<file path="src/rtl/imem_uart_loader.sv">
// imem_uart_loader: packs a UART byte stream into 32-bit big-endian words
// (first byte = MSB) and writes them to the instruction RAM write port.
// A load ends at HALT_WORD (which is itself written) or when the RAM is full.
// Optional build macro LOADER_TIMEOUT_EN: discard a partial word after
// TIMEOUT_CYCLES idle cycles. When undefined, o_timeout is tied low.

module imem_uart_loader #(
   parameter int                  NB_DATA        = 32,
   parameter int                  NB_ADDR        = 8,
   parameter logic [NB_DATA-1:0]  HALT_WORD      = 32'hFFFF_FFFF,
   parameter int                  TIMEOUT_CYCLES = 100000
) (
   input  logic                 clk,
   input  logic                 i_rst_n,
   input  logic                 i_start,
   input  logic [7:0]           i_rx_data,
   input  logic                 i_rx_valid,
   output logic                 o_we,
   output logic [NB_ADDR-1:0]   o_addr,
   output logic [NB_DATA-1:0]   o_data,
   output logic                 o_busy,
   output logic                 o_done,
   output logic                 o_overflow,
   output logic                 o_timeout,
   output logic [NB_ADDR-2:0]   o_word_count
);

   // Capacity in words; o_word_count is one bit wider than a word index so
   // a completely full RAM can be reported.
   localparam int                 CAPACITY   = 2 ** (NB_ADDR - 2);
   localparam logic [NB_ADDR-2:0] CAP_WORDS  = (NB_ADDR - 1)'(CAPACITY);
   localparam logic [NB_ADDR-2:0] LAST_WORD  = (NB_ADDR - 1)'(CAPACITY - 1);
   localparam logic [NB_ADDR-1:0] WORD_BYTES = (NB_ADDR)'(4);

   // Reject configurations the packing and addressing logic cannot handle.
   if (NB_DATA != 32) begin : g_bad_width
      $error("imem_uart_loader: NB_DATA must be 32");
   end
   if (NB_ADDR < 3) begin : g_bad_addr
      $error("imem_uart_loader: NB_ADDR must be at least 3");
   end
   if (TIMEOUT_CYCLES < 1) begin : g_bad_timeout
      $error("imem_uart_loader: TIMEOUT_CYCLES must be at least 1");
   end

   typedef enum logic [1:0] {
      S_IDLE  = 2'd0,
      S_RECV  = 2'd1,
      S_WRITE = 2'd2,
      S_DONE  = 2'd3
   } state_t;

   state_t               state_q,    state_d;
   logic [NB_DATA-1:0]   word_q,     word_d;      // byte shift register
   logic [NB_DATA-1:0]   data_q,     data_d;      // last completed word
   logic [1:0]           byte_cnt_q, byte_cnt_d;
   logic [NB_ADDR-1:0]   base_q,     base_d;
   logic [NB_ADDR-2:0]   wc_q,       wc_d;
   logic                 ovf_q,      ovf_d;
   logic [NB_DATA-1:0]   word_shift;

`ifdef LOADER_TIMEOUT_EN
   localparam int            TMO_W    = $clog2(TIMEOUT_CYCLES + 1);
   localparam logic [TMO_W-1:0] TMO_LAST = TMO_W'(TIMEOUT_CYCLES - 1);

   logic [TMO_W-1:0]     tmo_cnt_q, tmo_cnt_d;
   logic                 tmo_q,     tmo_d;
`endif

   assign word_shift = {word_q[NB_DATA-9:0], i_rx_data};

   // Next-state and datapath update for every register.
   always_comb begin
      // NOTE: every target gets a default first, so no path through the
      // case statement can leave a signal unassigned and infer a latch.
      state_d    = state_q;
      word_d     = word_q;
      data_d     = data_q;
      byte_cnt_d = byte_cnt_q;
      base_d     = base_q;
      wc_d       = wc_q;
      ovf_d      = ovf_q;
`ifdef LOADER_TIMEOUT_EN
      tmo_cnt_d  = '0;
      tmo_d      = 1'b0;
`endif

      unique case (state_q)
         S_IDLE, S_DONE: begin
            if (i_start) begin
               state_d    = S_RECV;
               word_d     = '0;
               byte_cnt_d = '0;
               base_d     = '0;
               wc_d       = '0;
               ovf_d      = 1'b0;
            end else if (state_q == S_DONE && i_rx_valid && wc_q == CAP_WORDS) begin
               // Data kept coming after the RAM filled up.
               ovf_d = 1'b1;
            end
         end

         S_RECV: begin
            if (i_rx_valid) begin
               word_d     = word_shift;
               byte_cnt_d = byte_cnt_q + 2'd1;
               if (byte_cnt_q == 2'd3) begin
                  data_d  = word_shift;
                  state_d = S_WRITE;
               end
`ifdef LOADER_TIMEOUT_EN
            end else if (byte_cnt_q != 2'd0) begin
               if (tmo_cnt_q == TMO_LAST) begin
                  // Stalled mid-word: drop the partial word, keep the slot.
                  word_d     = '0;
                  byte_cnt_d = '0;
                  tmo_d      = 1'b1;
               end else begin
                  tmo_cnt_d = tmo_cnt_q + 1'b1;
               end
`endif
            end
         end

         S_WRITE: begin
            base_d = base_q + WORD_BYTES;
            wc_d   = wc_q + 1'b1;
            if (data_q == HALT_WORD || wc_q == LAST_WORD) begin
               state_d = S_DONE;
               if (i_rx_valid && wc_q == LAST_WORD) begin
                  ovf_d = 1'b1;
               end
            end else begin
               state_d = S_RECV;
               // A byte arriving during the write starts the next word.
               if (i_rx_valid) begin
                  word_d     = word_shift;
                  byte_cnt_d = byte_cnt_q + 2'd1;
               end
            end
         end

         default: state_d = S_IDLE;
      endcase
   end

   // State and datapath registers with asynchronous reset.
   always_ff @(posedge clk or negedge i_rst_n) begin
      if (!i_rst_n) begin
         state_q    <= S_IDLE;
         word_q     <= '0;
         data_q     <= '0;
         byte_cnt_q <= '0;
         base_q     <= '0;
         wc_q       <= '0;
         ovf_q      <= 1'b0;
      end else begin
         // NOTE: non-blocking assignments so every flop samples the values
         // computed from the previous cycle, independent of statement order.
         state_q    <= state_d;
         word_q     <= word_d;
         data_q     <= data_d;
         byte_cnt_q <= byte_cnt_d;
         base_q     <= base_d;
         wc_q       <= wc_d;
         ovf_q      <= ovf_d;
      end
   end

`ifdef LOADER_TIMEOUT_EN
   // Inter-byte idle counter and the one-cycle discard pulse.
   always_ff @(posedge clk or negedge i_rst_n) begin
      if (!i_rst_n) begin
         tmo_cnt_q <= '0;
         tmo_q     <= 1'b0;
      end else begin
         tmo_cnt_q <= tmo_cnt_d;
         tmo_q     <= tmo_d;
      end
   end

   assign o_timeout = tmo_q;
`else
   assign o_timeout = 1'b0;
`endif

   // The RAM stores the word just below o_addr, so a write presents base+4;
   // otherwise o_addr shows the next free slot.
   assign o_we         = (state_q == S_WRITE);
   assign o_addr       = o_we ? (base_q + WORD_BYTES) : base_q;
   assign o_data       = data_q;
   assign o_busy       = (state_q == S_RECV) || (state_q == S_WRITE);
   assign o_done       = (state_q == S_DONE);
   assign o_overflow   = ovf_q;
   assign o_word_count = wc_q;

endmodule
</file>
<file path="config.mk">
export PLATFORM = asap7
export DESIGN_NAME = imem_uart_loader
export DESIGN_NICKNAME = d
export VERILOG_FILES = /design/src/rtl/imem_uart_loader.sv
export SDC_FILE = /design/constraint.sdc
export NUM_CORES = 1
export LEC_CHECK = 0
export BUFFER_PORTS_ARGS = -buffer_cell BUFx2_ASAP7_75t_R
export CAP_MARGIN = 0
export CORE_MARGIN = 1.2
export CORE_UTILIZATION = 45
export CORNER = TC
export CTS_CLUSTER_SIZE = 28
export DETAILED_ROUTE_END_ITERATION = 16
export GPL_ROUTABILITY_DRIVEN = 0
export GPL_TIMING_DRIVEN = 0
export PLACE_DENSITY = 0.67
export SKIP_CTS_REPAIR_TIMING = 1
export SYNTH_ARGS = -nofsm -noshare
export SYNTH_HDL_FRONTEND = slang
export SYNTH_SLANG_ARGS = --single-unit
</file>
<file path="constraint.sdc">
# times in ps, capacitances in fF
create_clock -name clk -period 405 [get_ports clk]
set_input_delay 20.25 -clock clk [delete_from_list [all_inputs] [get_ports clk]]
set_output_delay 20.25 -clock clk [all_outputs]
set_load 0.5 [all_outputs]
</file>
## Word-level counts from Yosys, hierarchy flattened

Cells that the tools add are included.

| word-level totals | value |
|---|---|
| register bits after elaboration | 84 |
| logic and storage cells | 60 |
| input port bits | 12 |

| cells by class | value |
|---|---|
| reductions and logical operators | 13 |
| equal/unequal tests | 14 |
| $add $sub $neg | 3 |
| multiplexer cells | 23 |

Operators with widths:

| kind | number |
|---|---|
| $mux 32 | 3 |
| $pmux 32 s3 | 1 |
| $eq 32x32->1 const B | 1 |
| $mux 8 | 2 |
| $pmux 8 s2 | 1 |
| $mux 2 | 7 |
| $pmux 7 s2 | 1 |
| $pmux 2 s3 | 2 |
| $add 8x3->8 const B | 1 |
| $ne 2x2->1 const B | 4 |
| $add 7x1->7 const B | 1 |
| $eq 7x6->1 const B | 1 |
| $eq 7x7->1 const B | 1 |
| $mux 7 | 1 |
| $eq 2x2->1 const B | 3 |
| $reduce_and 3->1 | 2 |
| $mux 1 | 4 |
| $ne 2x1->1 const B | 2 |
| $reduce_and 2->1 | 2 |
| $reduce_and 4->1 | 1 |
| $logic_and 1x1->1 | 3 |
| $ne 3x3->1 const B | 1 |
| $add 2x1->2 const B | 1 |
| $eq 2x1->1 const B | 1 |
| other kinds (5) | 6 |

## Depth between registers and ports, before layout

Gate-level depths: netlist of the first run.

| depth | value |
|---|---|
| word-level depth | 6 |
| gate-level depth with buffers | 9 |
| mapped depth without buffers | 6 |

## Least setup slack after synthesis of the first run

Ideal clock, no wire load.

| timing path | value |
|---|---|
| path kind | reg-to-reg |
| start | register data_q[24] (netlist: o_data[24]) |
| end | register word_q[10] |
| stages on the path, launching flop included | 8 |
| data arrival time | 294.0 ps |
| setup time | 27.8 ps |
| setup slack | 83.2 ps |
| clock period less this slack | 321.8 ps |
| path through | DFFASRHQNx1 OR4x1 OR5x1 OR5x2 OA21x2 BUFx12f BUFx12f OAI22x1 |

| between the ends | value |
|---|---|
| cells in the longest elaborated chain, start to end | 4 |

RTL lines:

| what | RTL line | RTL |
|---|---|---|
| start: declaration | 55 | `logic [NB_DATA-1:0] data_q, data_d;` |
| start signal: assignment | 162 | `data_q <= data_d;` |
| $eq 32x32->1 | 128 | `if (data_q == HALT_WORD \|\| wc_q == LAST_WORD) begin` |
| $logic_or 1x1->1 | 128 |  |
| $ne 2x2->1 (no source line) | - |  |
| $reduce_and 2->1 (no source line) | - |  |
| end signal: assignment | 161 | `word_q <= word_d;` |
| end: declaration | 54 | `logic [NB_DATA-1:0] word_q, word_d;` |

No other way between the ends.
A chain may end at the register's enable or synchronous reset.

## Final worst setup path of the first run

| timing path | value |
|---|---|
| start | register state_q[1] |
| end | output port o_addr[7] |

| between the ends | value |
|---|---|
| cells in the longest elaborated chain, start to end | 2 |

RTL lines:

| what | RTL line | RTL |
|---|---|---|
| start: declaration | 53 | `state_t state_q, state_d;` |
| start signal: assignment | 160 | `state_q <= state_d;` |
| $eq 2x2->1 | 189 | `assign o_we = (state_q == S_WRITE);` |
| $mux 8 | 190 | `assign o_addr = o_we ? (base_q + WORD_BYTES) : base_q;` |
| end: declaration | 19 | `output logic [NB_ADDR-1:0] o_addr,` |

No other way between the ends.

==> results of run 1 <==
==> final timing paths <==
kind | slack (ps) | depth (start not counted) | startpoint | endpoint
setup / recovery | 48 | 6 | state_q[1] | o_addr[7]
hold / removal | 2 | 4 | i_rst_n | o_data[23]
setup reg to reg | 58 | 8 | state_q[1] | word_q[16]
hold reg to reg | 58 | 1 | word_q[20] | word_q[20]
max in group asynchronous | 339 | 4 | i_rst_n | base_q[6]
min in group clk | 6 | 5 | i_rx_data[2] | word_q[2]
==> routing by layer <==
metal	GRT usage, %	up-vias	part of all wire (%)
M1	-	1464	-
M2	17.5	2165	40
M3	13.8	205	47
M4	2.37	50	7.7
M5	3.29	0	4.5
M6	0	0	0
M7	0	-	0
==> worst min-delay path: stages <==
cell	delay, ps
BUFx2	13
BUFx2	16
BUFx3	18
BUFx24	26
==> where the power goes <==
part	total, W	switching (W)	internal (W)
registers	0.000393	0.0000707	0.000322
clock network	0.000149	0.0000752	0.0000742
logic	0.000446	0.000209	0.000237
total	0.000989	0.000355	0.000633
==> through the flow <==
stage | total power (W) | setup slack, ps
floorplan | 0.000730 | 83.2
detailed placement | 0.000842 | 62.1
global route | 0.00103 | 33.7
CTS | 0.000989 | 46.1
finish | 0.000989 | 47.7
global placement | 0.000838 | 63.7
==> state kept, by name, summed over array words and instances, names as in the netlist <==
name          cells
base_q            6
byte_cnt_q        2
o_overflow        1
state_q           2
o_data           32
o_word_count      7
word_q           24
==> cells in the final DEF, fill, tap and decap left out, types with 2 or more instances in the layout <==
master	n
AO21x1	16
AND3x1	5
XNOR2x2	3
OR2x2	6
NOR2x1	3
OAI22x1	26
BUFx10	2
OR3x1	32
TIEHIx1	74
INVx1	57
AND2x2	15
AO32x1	5
OR4x1	7
OR5x1	6
BUFx3	3
BUFx2	97
DFFASRHQNx1	74
OAI21x1	6
BUFx4	9
BUFx12f	3
NAND2x1	33
OA21x2	34
INVx3	2
TIELOx1	3
==> cell families after synthesis <==
logic type	synth area share, %
xor+xnor	1.19
fa+ha+maj	0.243
simple gates	18.6
other cells	0.162
buf+inv	8.80
compound gates	19.1
flops	51.9
==> final cells by class <==
cell class	count	area share (%)
flip-flops and latches	74	41.4
multi-input cells	205	31.2
well taps	80	3.44
plain buffers	22	3.25
clock buffers	13	2.33
inverters	58	3.77
clock inverters	3	0.344
repair buffers	81	9.28
tie cells	77	4.97
==> summary.md, run 1 <==
For the peak clock frequency supported by timing, the log shows 2.80 GHz. Dividing total power by cell area gives a power density of 14,600 mW/mm^2. The finished cells cover 67.7 um^2. The run gives 613 as the count of non-filler cells in the finished layout.

In this run the number of H-tree levels came out at 3. Counting flops with an async set or reset pin after synthesis yields a share of 100%. The most numerous cell in the Yosys netlist was DFFASRHQNx1.

Once layout is complete, the utilization of the core stands at 57.5%. In this run, synthesis produced a sequential element count of 74. At the worst endpoint, the arrival time is 337 ps. The critical path endpoint category was a primary output. The clock transition at the registers of the reported paths came out at 23 ps.

Across the run, the number of max-cap violations was 0. The clock net in this run drives a total of 74 sinks. The tools report the worst clock skew as 4.21 ps. The logs give 178 um^2 for the area enclosed by the die boundary and 540 for the number of nets in the finished design. Setup repair after global routing left no endpoint under its margin. In this run the count of I/O pins placed on the die edge is 64. The total global-route track usage is 7.46%. The largest single stage delay on the critical path is 65 ps.

The die extent in y works out to 13.4 um. The worst IR drop on VDD is 6.40 mV. The final hold violation count was 0. The tools report the Yosys warning count as 1. The run gives 0 as the max-slew violation total from the final report. The via count was 3,884. Summing every instance area after synthesis gives 54.0 um^2. The storage element area is 28.1 um^2.

STA classifies the critical path startpoint as a flop. Once detail routing completed, the nets flagged for antenna violations numbered 0. The worst endpoint required time came out at 385 ps. The region available for standard cell placement spans 118 um^2.

After global routing the overflow that remains totals 0. The sequential element share of the synthesized area is 51.9%. By area the synthesized netlist is led by DFFASRHQNx1 (52%), OAI22x1 (7.0%), OA21x2 (6.4%). The global-route wire length before repair was 1720 um. Input and output buffers added on the ports amount to 60. Entering global routing, the biggest net connects 75 pins. The placed wire-length estimate is 796 um. For this block, the initial DRC count from the detailed router was 67. For this configuration, the core starts out at a cell density of 45.9%. The filler cells instantiated in the layout total 661. Before antenna repair, the detailed router went through 4 iterations. The horizontal extent of the die came out at 13.4 um.

The most common cell type on the critical path is BUFx2. The run finished with clean final reports. The number of CTS-inserted buffers is 9, and the final-report setup violation count is 0. Fraction of layout cells with a size suffix above 1: 34.5%. The top fanout value on the critical path is 10, and the slew at the pin with the worst max-slew slack is 145 ps. The minimum clock period works out to 357 ps.

The min-delay analysis places its worst path in the category in -> async. TritonCTS built the clock tree. From synthesis to final layout, the design area changed by 25.4%. By count the netlist is led by DFFASRHQNx1 (74), INVx1 (57), OA21x2 (34), NAND2x1 (33), OR3x1 (32). For this design, the slowest cell found on the critical path is DFFASRHQNx1. The later-pin clock latency in the skew report is 63 ps, and the share of the synthesized area in the top cell type is 51.9%. Grouping stages by cell kind, the critical path spends the most delay in buffers and inverters. The logs give 0 for the final routed DRC violation total and 83 um for the M4 wirelength from detailed routing. The number of antenna diodes in the final layout is 0. Summed over all failing endpoints, the final setup total negative slack is 0 ps. The count of cell types in the netlist is 30. After detailed routing, the M3 layer carries 509 um of wire.

In the finished design, the share of the clock period the worst path needs comes to 88.2%. The tools report the instance area at placement as 64.0 um^2. Cell type with the largest total area after synthesis: DFFASRHQNx1.

Worst-case headroom to the max-slew limit: 54.6%. After detailed routing, the total wire length is 1080 um. For this block, wires on M2 add up to 435 um. Hold timing on the final database bottoms out at a slack of 1.80 ps. Together, buffers and inverters on the worst path number 3. The tools report the number of global-route vias before repair as 3,500. The number of placed instances, taps included, is 576. The tools report the multi-input gate area in the final layout as 21.1 um^2.

Synthesis produced a netlist whose cell count is 361. The logs give 47.2 nW for the static leakage power and 2 for the maximum count of clock buffers along a single path. The signal on the critical path passes through BUFx2 > INVx1 > NAND2x1 > OR3x1 > XOR2x2 > BUFx2. Dividing the detail-routed wire length by the instance count gives 1.76 um.

The worst setup path category was reg -> out. The leading register cell type out of synthesis is DFFASRHQNx1. In this run the clock root is driven by a BUFx4.

The number of cell rows is 40. The average instance in the mapped netlist occupies 0.150 um^2. Ratio of routed vias to standard cells: 6.34.
Power figures use the tool's default switching activity.
==> run 2, diff against run 1 <==
--- a/config.mk
+++ b/config.mk
@@ -5,7 +5,7 @@
 export SDC_FILE = /design/constraint.sdc
 export NUM_CORES = 1
 export LEC_CHECK = 0
-export BUFFER_PORTS_ARGS = -buffer_cell BUFx2_ASAP7_75t_R
+export BUFFER_PORTS_ARGS = -buffer_cell BUFx4_ASAP7_75t_R
 export CAP_MARGIN = 0
 export CORE_MARGIN = 1.2
 export CORE_UTILIZATION = 45
@@ -14,7 +14,7 @@
 export DETAILED_ROUTE_END_ITERATION = 16
 export GPL_ROUTABILITY_DRIVEN = 0
 export GPL_TIMING_DRIVEN = 0
-export PLACE_DENSITY = 0.67
+export PLACE_DENSITY = 0.73
 export SKIP_CTS_REPAIR_TIMING = 1
 export SYNTH_ARGS = -nofsm -noshare
 export SYNTH_HDL_FRONTEND = slang
==> constraint.sdc (replaced) <==
# times in ps, capacitances in fF
create_clock -name clk -period 460 [get_ports clk]
set_input_delay 23 -clock clk [delete_from_list [all_inputs] [get_ports clk]]
set_output_delay 23 -clock clk [all_outputs]
set_load 0.5 [all_outputs]
==> run 2 against run 1 <==
Cell area is 1.0% higher. Worst hold slack better by 2.4 ps. Clock power is 15% lower. Largest cell class unchanged. First-iteration DRC count is 30% higher. Die area stayed put. Non-clock buffer count is 8 lower. Clock-buffer cell count stayed put. Global-route usage hardly changed. Largest power group unchanged. Via count is 0.36% lower.
==> summary.md, run 2 (synthesis results as in run 1) <==
The top fanout value on the critical path was 10 (unchanged); the relative contribution of sequential cells to total power was 38.7% (-1.1 points). The area enclosed by the die boundary is 178 um^2 (unchanged). The storage element area came out at 28.1 um^2 (unchanged). The tightest min-delay check is of the in -> async type. Final core utilization: 58.1% (+0.58 points). STA classifies the critical path startpoint as a flop. The tools report the later-pin clock latency in the skew report as 64 ps (about the same). The number of flip-flops under the largest register name works out to 32 (unchanged). The DRC violation total after the first TritonRoute iteration came out at 87 (+30%). The maximum number of pins on one net before global-route repair was 75 (unchanged); the depth of the most critical reg-to-reg path was 8 (unchanged). The logs give 7.46% (about the same) for the total global-route track usage and 118 um^2 (unchanged) for the floorplan core area. The I/O pin total is 64 (unchanged), and the number of CTS-inserted buffers is 9 (unchanged).

The run gives 0 (unchanged) as the final hold violation count. The startpoint identified for the worst register-to-register timing path is state_q[1]. The number of buffer cells added on primary ports is 60 (unchanged). The number of cell rows is 40 (unchanged). The number of inserted filler cells in the final layout was 645 (-2.4%). TritonCTS built the clock tree.

The total of max-cap violations was 0 (unchanged); the minimum clock period was 372 ps. The run gives 2 (unchanged) as the maximum count of clock buffers along a single path. The run gives 47.2% (+2.1 points) as the combinational cell fraction of total power. The top cell types in the final layout, fill and taps aside, are DFFASRHQNx1 (74), TIEHIx1 (74), BUFx4 (69), INVx1 (57), OA21x2 (34). The logs give 4 (unchanged) for the length of the first detailed-routing pass in iterations and 0.000315 W (-11%) for the switching power.

The tools report the number of clock sinks seen by CTS as 74 (unchanged). Setup slack on the worst flop-to-flop path: 108 ps (+50 ps). The setup total negative slack was 0 ps (unchanged).

The logs give 1090 um (+1.6%) for the total wirelength of the detailed-routed design and 45.9% (unchanged) for the initial cell density of the core. In this run the critical register-to-register path is captured at word_q[5]. The peak clock frequency supported by timing is 2.69 GHz. The static leakage power came out at 49.5 nW (+5.0%). The tools report the final routed DRC violation total as 0 (unchanged). The placed wire-length estimate came out at 813 um (+2.1%). The routed length per placed instance came out at 1.81 um (+2.9%). The tools report the part of the total power dissipated in the clock network as 14.1% (-1.0 points). Post-route fraction of the period consumed by the critical path: 81.0%. The final-report setup violation count was 0 (unchanged); the slew at the pin with the worst max-slew slack was 172 ps (+27.1 ps).

The switching share of total power is 35.1% (-0.79 points). The total internal power came out at 0.000581 W (-8.3%). Via count: 3,870 (-0.36%).

The number of nets with antenna violations after routing was 0 (unchanged). The fraction of layout cells with a size suffix above 1 is 33.5% (-1.0 points). The worst setup path is captured at a primary output.

H-tree level count: 3 (unchanged). The worst setup path category is reg -> out. The global-route wire length before repair is 1720 um (-0.35%).

The horizontal extent of the die is 13.4 um (unchanged), and the number of nets in the finished design is 532 (-1.5%). The run finished with clean final reports. The total overflow reported by the global router was 0 (unchanged); the endpoint arrival time on the critical path was 349 ps (+12 ps). The worst-case headroom to the max-slew limit came out at 46.1% (-8.5 points). Number of global-route vias before repair: 3,542 (+1.2%).

The ratio of routed vias to standard cells is 6.40 (+0.96%). The tools report the max-slew violation total from the final report as 0 (unchanged). Setup repair after global routing left no endpoint under its margin.

Worst endpoint required time: 437 ps (+52 ps). The run gives 21.1 um^2 (unchanged) as the multi-input gate area in the final layout. For the worst clock skew, the log shows 4.74 ps (+0.530 ps).

The clock transition at the registers of the reported paths was 24 ps (about the same). Signed area change from the synthesized netlist to the final layout: 26.6%. The total power per unit cell area is 13,100 mW/mm^2 (-10%). The die extent in y works out to 13.4 um (unchanged).

CTS placed an instance of BUFx4 at the clock tree root. The run gives 0 (unchanged) as the number of inserted diodes. The run gives 5.96 mV (-6.8%) as the worst IR drop on VDD.
run 2: cell count changes in the layout (fill, tap and decap cells not counted):
cell,before,now
INVx5,0,1
INVx3,2,1
BUFx24,1,0
BUFx4,9,69
BUFx3,3,2
BUFx10,2,1
BUFx2,97,32
run 2: per-stage QoR:
step           hold slack, ps  setup slack [ps]  instance area (um^2)  power, W  cells
2_1_floorplan            1.84               138                  57.3  0.000642    436
3_3_place_gp             56.5               118                  65.8  0.000769    576
3_5_place_dp             56.5               112                  65.8  0.000775    576
4_1_cts                 -15.1              89.1                  67.5  0.000898    592
5_1_grt                 0.418              73.6                  68.4  0.000930    605
6_report                 4.15              87.6                  68.4  0.000896    605
run 2: layer usage:
layer / track usage (%) / vias up / routed length [um]
M1: - / 1448 / -
M2: 17.2 / 2145 / 402
M3: 14.4 / 232 / 542
M4: 2.37 / 45 / 109
M5: 2.67 / 0 / 38
M6: 0 / 0 / 0
M7: 0 / - / 0
run 2: worst max-delay path, stage by stage (launching register included):
cell	delay, ps
DFFASRHQNx1	66
BUFx2	40
INVx1	33
NAND2x1	38
OR3x1	47
XOR2x2	38
BUFx4	22
run 2: power by group through the flow:
stage	logic, W	clock network, W	registers [W]
6_report	0.000423	0.000126	0.000347
5_1_grt	0.000444	0.000133	0.000352
4_1_cts	0.000423	0.000127	0.000347
3_5_place_dp	0.000422	0	0.000352
3_3_place_gp	0.000418	0	0.000351
2_1_floorplan	0.000301	0	0.000341
run 2: cell type report:
cell class,instances,area share [%]
inverter,58,3.73
tap,80,3.41
tie,77,4.92
clock buffer,13,2.11
timing repair buffer,73,10.3
clock inverter,3,0.384
buffer,22,3.22
multi-input combinational,205,30.9
sequential,74,41.0
run 2: how the worst max path moves through the flow:
stage	start	end	slack, ps
floorplan	o_data[24]	word_q[10]	138
global placement	state_q[1]	word_q[7]	118
detailed placement	state_q[1]	word_q[15]	112
CTS	state_q[1]	o_addr[7]	89
global route	state_q[1]	o_addr[7]	74
finish	state_q[1]	o_addr[7]	88
==> run 3, diff against run 2 <==
==> constraint.sdc (replaced) <==
# times in ps, capacitances in fF
create_clock -name clk -period 360 [get_ports clk]
set_input_delay 18 -clock clk [delete_from_list [all_inputs] [get_ports clk]]
set_output_delay 18 -clock clk [all_outputs]
set_load 0.5 [all_outputs]
==> run 3 against run 2 <==
The flow now finishes with violations (negative hold slack). Cell area grew 0.75%. Wire length grew 0.27%. Register-to-register slack lost 92 ps. First-iteration DRC count grew 20%. Cell count grew 0.99%. Non-clock buffer count grew 6. Critical path depth grew 1. Worst hold slack lost 6.0 ps. Clock power grew 28%. Clock skew is essentially flat. Critical path type is now reg -> reg. Largest cell class unchanged.
==> summary.md, run 3 (synthesis results as in run 1) <==
The number of flip-flops under the largest register name is 32 (unchanged). For the worst IR drop on VDD, the log shows 7.63 mV (+28%). The largest delay contributor family on the critical path was simple AND/OR/NAND/NOR gates. The run gives 3,542 (unchanged) as the number of global-route vias before repair. In this run the clock root is driven by a BUFx4.

Combined buffer and inverter count along the critical path: 2 (-1). The fraction of layout cells with a size suffix above 1 works out to 34.7% (+1.1 points). The tools report the worst setup slack after layout as 16.2 ps (-71.4 ps).

The tools report the maximum count of clock buffers along a single path as 2 (unchanged). The run gives 3 (unchanged) as the H-tree level count. The static leakage power was 50.0 nW (+1.0%); the peak clock frequency supported by timing was 2.91 GHz. The setup slack on the worst flop-to-flop path came out at 16 ps (-92 ps).

M3 wirelength from detailed routing: 539 um (-0.55%). Leaving out fill and tap cells, the most frequent cells in the layout are DFFASRHQNx1 (74), TIEHIx1 (74), BUFx4 (69), INVx1 (56), BUFx2 (38). The run finished, with violations left.

The final-report setup violation count was 0 (unchanged). Setup repair after global routing left no endpoint under its margin. The number of clock sinks seen by CTS was 74 (unchanged); the M4 wirelength from detailed routing was 120 um (+10%). The tools report the total placed cells including tap cells as 576 (unchanged). The area enclosed by the die boundary was 178 um^2 (unchanged). Among all stages on the critical path, the largest delay is contributed by OR5x2. The part of the total power dissipated in the clock network was 14.0% (about the same). The horizontal extent of the die is 13.4 um (unchanged), and the minimum clock period is 344 ps. The run gives 538 (+1.1%) as the number of nets in the finished design.

The count of non-filler cells in the finished layout came out at 611 (+0.99%). In this run the worst hold path is classified as in -> async. The timing endpoint of the critical path is word_q[5]. DRC violation total after the first TritonRoute iteration: 104 (+20%). The worst clock skew was 4.79 ps (+0.0476 ps); the global-route wire length before repair was 1720 um (unchanged). The run gives 0.000744 W (+28%) as the total internal power. Compared with the post-synthesis result, the final layout area differs by 27.6%. Setup slack at placement: 11.6 ps (-100 ps). The later-pin clock latency in the skew report came out at 64 ps (about the same). The switching share of total power was 35.1% (-0.035 points); the total power per unit cell area was 16,600 mW/mm^2 (+27%). The depth of the most critical reg-to-reg path was 7 (-1). The ratio of routed vias to standard cells came out at 6.40 (about the same). TritonCTS built the clock tree. The slew at the pin with the worst max-slew slack was 181 ps (+9.06 ps). The final hold violation count came out at 3 (+3). The routed length per placed instance came out at 1.79 um (-0.71%). The checks that failed: negative hold slack. The placed wire-length estimate was 813 um (unchanged).

The floorplan core area was 118 um^2 (unchanged); the top fanout value on the critical path was 10 (unchanged). The total of max-cap violations was 0 (unchanged); the I/O pin total was 64 (unchanged). The worst setup path is captured at a flop. The tools report the worst endpoint required time as 404 ps (-33 ps). The via count was 3,910 (+1.0%). The number of CTS-inserted buffers is 9 (unchanged), and the instance count on the critical path is 7 (+1). The worst-case headroom to the max-slew limit came out at 43.3% (-2.8 points).

The cell that appears most often on the critical path is BUFx12f. The worst-case hold slack was -1.88 ps (-6.03 ps). The run gives 47.2% (about the same) as the combinational cell fraction of total power.

Total overflow reported by the global router: 0 (unchanged). The tools report the M2 wire length as 396 um (-1.5%). Tracing the worst setup path back leads to its startpoint at o_data[24]. The die extent in y came out at 13.4 um (unchanged). STA classifies the critical path startpoint as a flop. For the maximum number of pins on one net before global-route repair, the log shows 75 (unchanged). The critical path in this run is classified as reg -> reg. The largest incremental delay on the critical path was 69 ps (+4 ps).

The number of cell rows was 40 (unchanged); the number of nets with antenna violations after routing was 0 (unchanged). In this run the critical register-to-register path is launched from o_data[24]. The critical path goes through OR4x1 > OR5x1 > OR5x2 > OA21x2 > BUFx12f > BUFx12f > OAI22x1. The final routed DRC violation total was 0 (unchanged); the endpoint arrival time on the critical path was 388 ps (+39 ps). The initial cell density of the core is 45.9% (unchanged), and the max-slew violation total from the final report is 0 (unchanged). The switching power is 0.000402 W (+28%), and the number of inserted diodes is 0 (unchanged).

The endpoint of the lowest-slack register-to-register path is word_q[5]. The run gives 38.7% (about the same) as the relative contribution of sequential cells to total power. Number of buffer cells added on primary ports: 60 (unchanged). The length of the first detailed-routing pass in iterations came out at 3 (-1). The clock transition at the registers of the reported paths works out to 24 ps (about the same). Total global-route track usage: 7.46% (unchanged).

The tools report the total wirelength of the detailed-routed design as 1100 um (+0.27%). The post-route fraction of the period consumed by the critical path is 95.5%.
-- run 3: cell count changes in the layout (fill, tap and decap cells not counted), sizes merged --
cell  change
BUF       +6
-- run 3: power by group through the flow --
stage	Sequential, W	Combinational [W]	Clock, W
after floorplan	0.000436	0.000385	0
after global placement	0.000448	0.000534	0
after detailed placement	0.000450	0.000540	0
after CTS	0.000443	0.000541	0.000163
after global routing	0.000450	0.000570	0.000170
final	0.000444	0.000541	0.000161
-- run 3: final cells by class --
cell class	instances	area [um^2]
plain buffers	22	2.20
clock buffers	13	1.44
clock inverters	3	0.262
fillers	643	48.9
inverters	58	2.57
multi-input cells	205	21.2
flip-flops and latches	74	28.1
well taps	80	2.33
tie cells	77	3.37
repair buffers	79	7.51
-- run 3: layer usage --
| metal | part of all wire, % | track usage (%) | vias to the layer above |
|---|---|---|---|
| M1 | - | - | 1460 |
| M2 | 36 | 17.2 | 2144 |
| M3 | 49 | 14.4 | 262 |
| M4 | 11 | 2.37 | 44 |
| M5 | 3.6 | 2.67 | 0 |
| M6 | 0 | 0 | 0 |
| M7 | 0 | 0 | - |
-- run 3: worst min path at each step --
stage                       startpoint    endpoint  slack (ps)  cells past startpoint
final                          i_rst_n  o_data[23]          -2                      2
after global routing           i_rst_n  o_data[21]           4                      2
after CTS                 i_rx_data[4]   o_data[4]         -20                      2
after detailed placement  i_rx_data[1]   o_data[1]          52                      2
after global placement    i_rx_data[4]   o_data[4]          51                      2
after floorplan                i_rst_n   base_q[2]          -3                      0
-- run 3: stage by stage --
stage	TNS [ps]	power, W	hold slack, ps	utilization (%)	area, um^2
6_report	0	0.00115	-1.88	58.5	68.9
3_3_place_gp	0	0.000982	51.5	55.8	65.8
2_1_floorplan	0	0.000821	-3.16	-	57.3
3_5_place_dp	0	0.000990	51.5	55.8	65.8
4_1_cts	-6.14	0.00115	-20.1	57.3	67.5
5_1_grt	0	0.00119	3.85	58.5	68.9
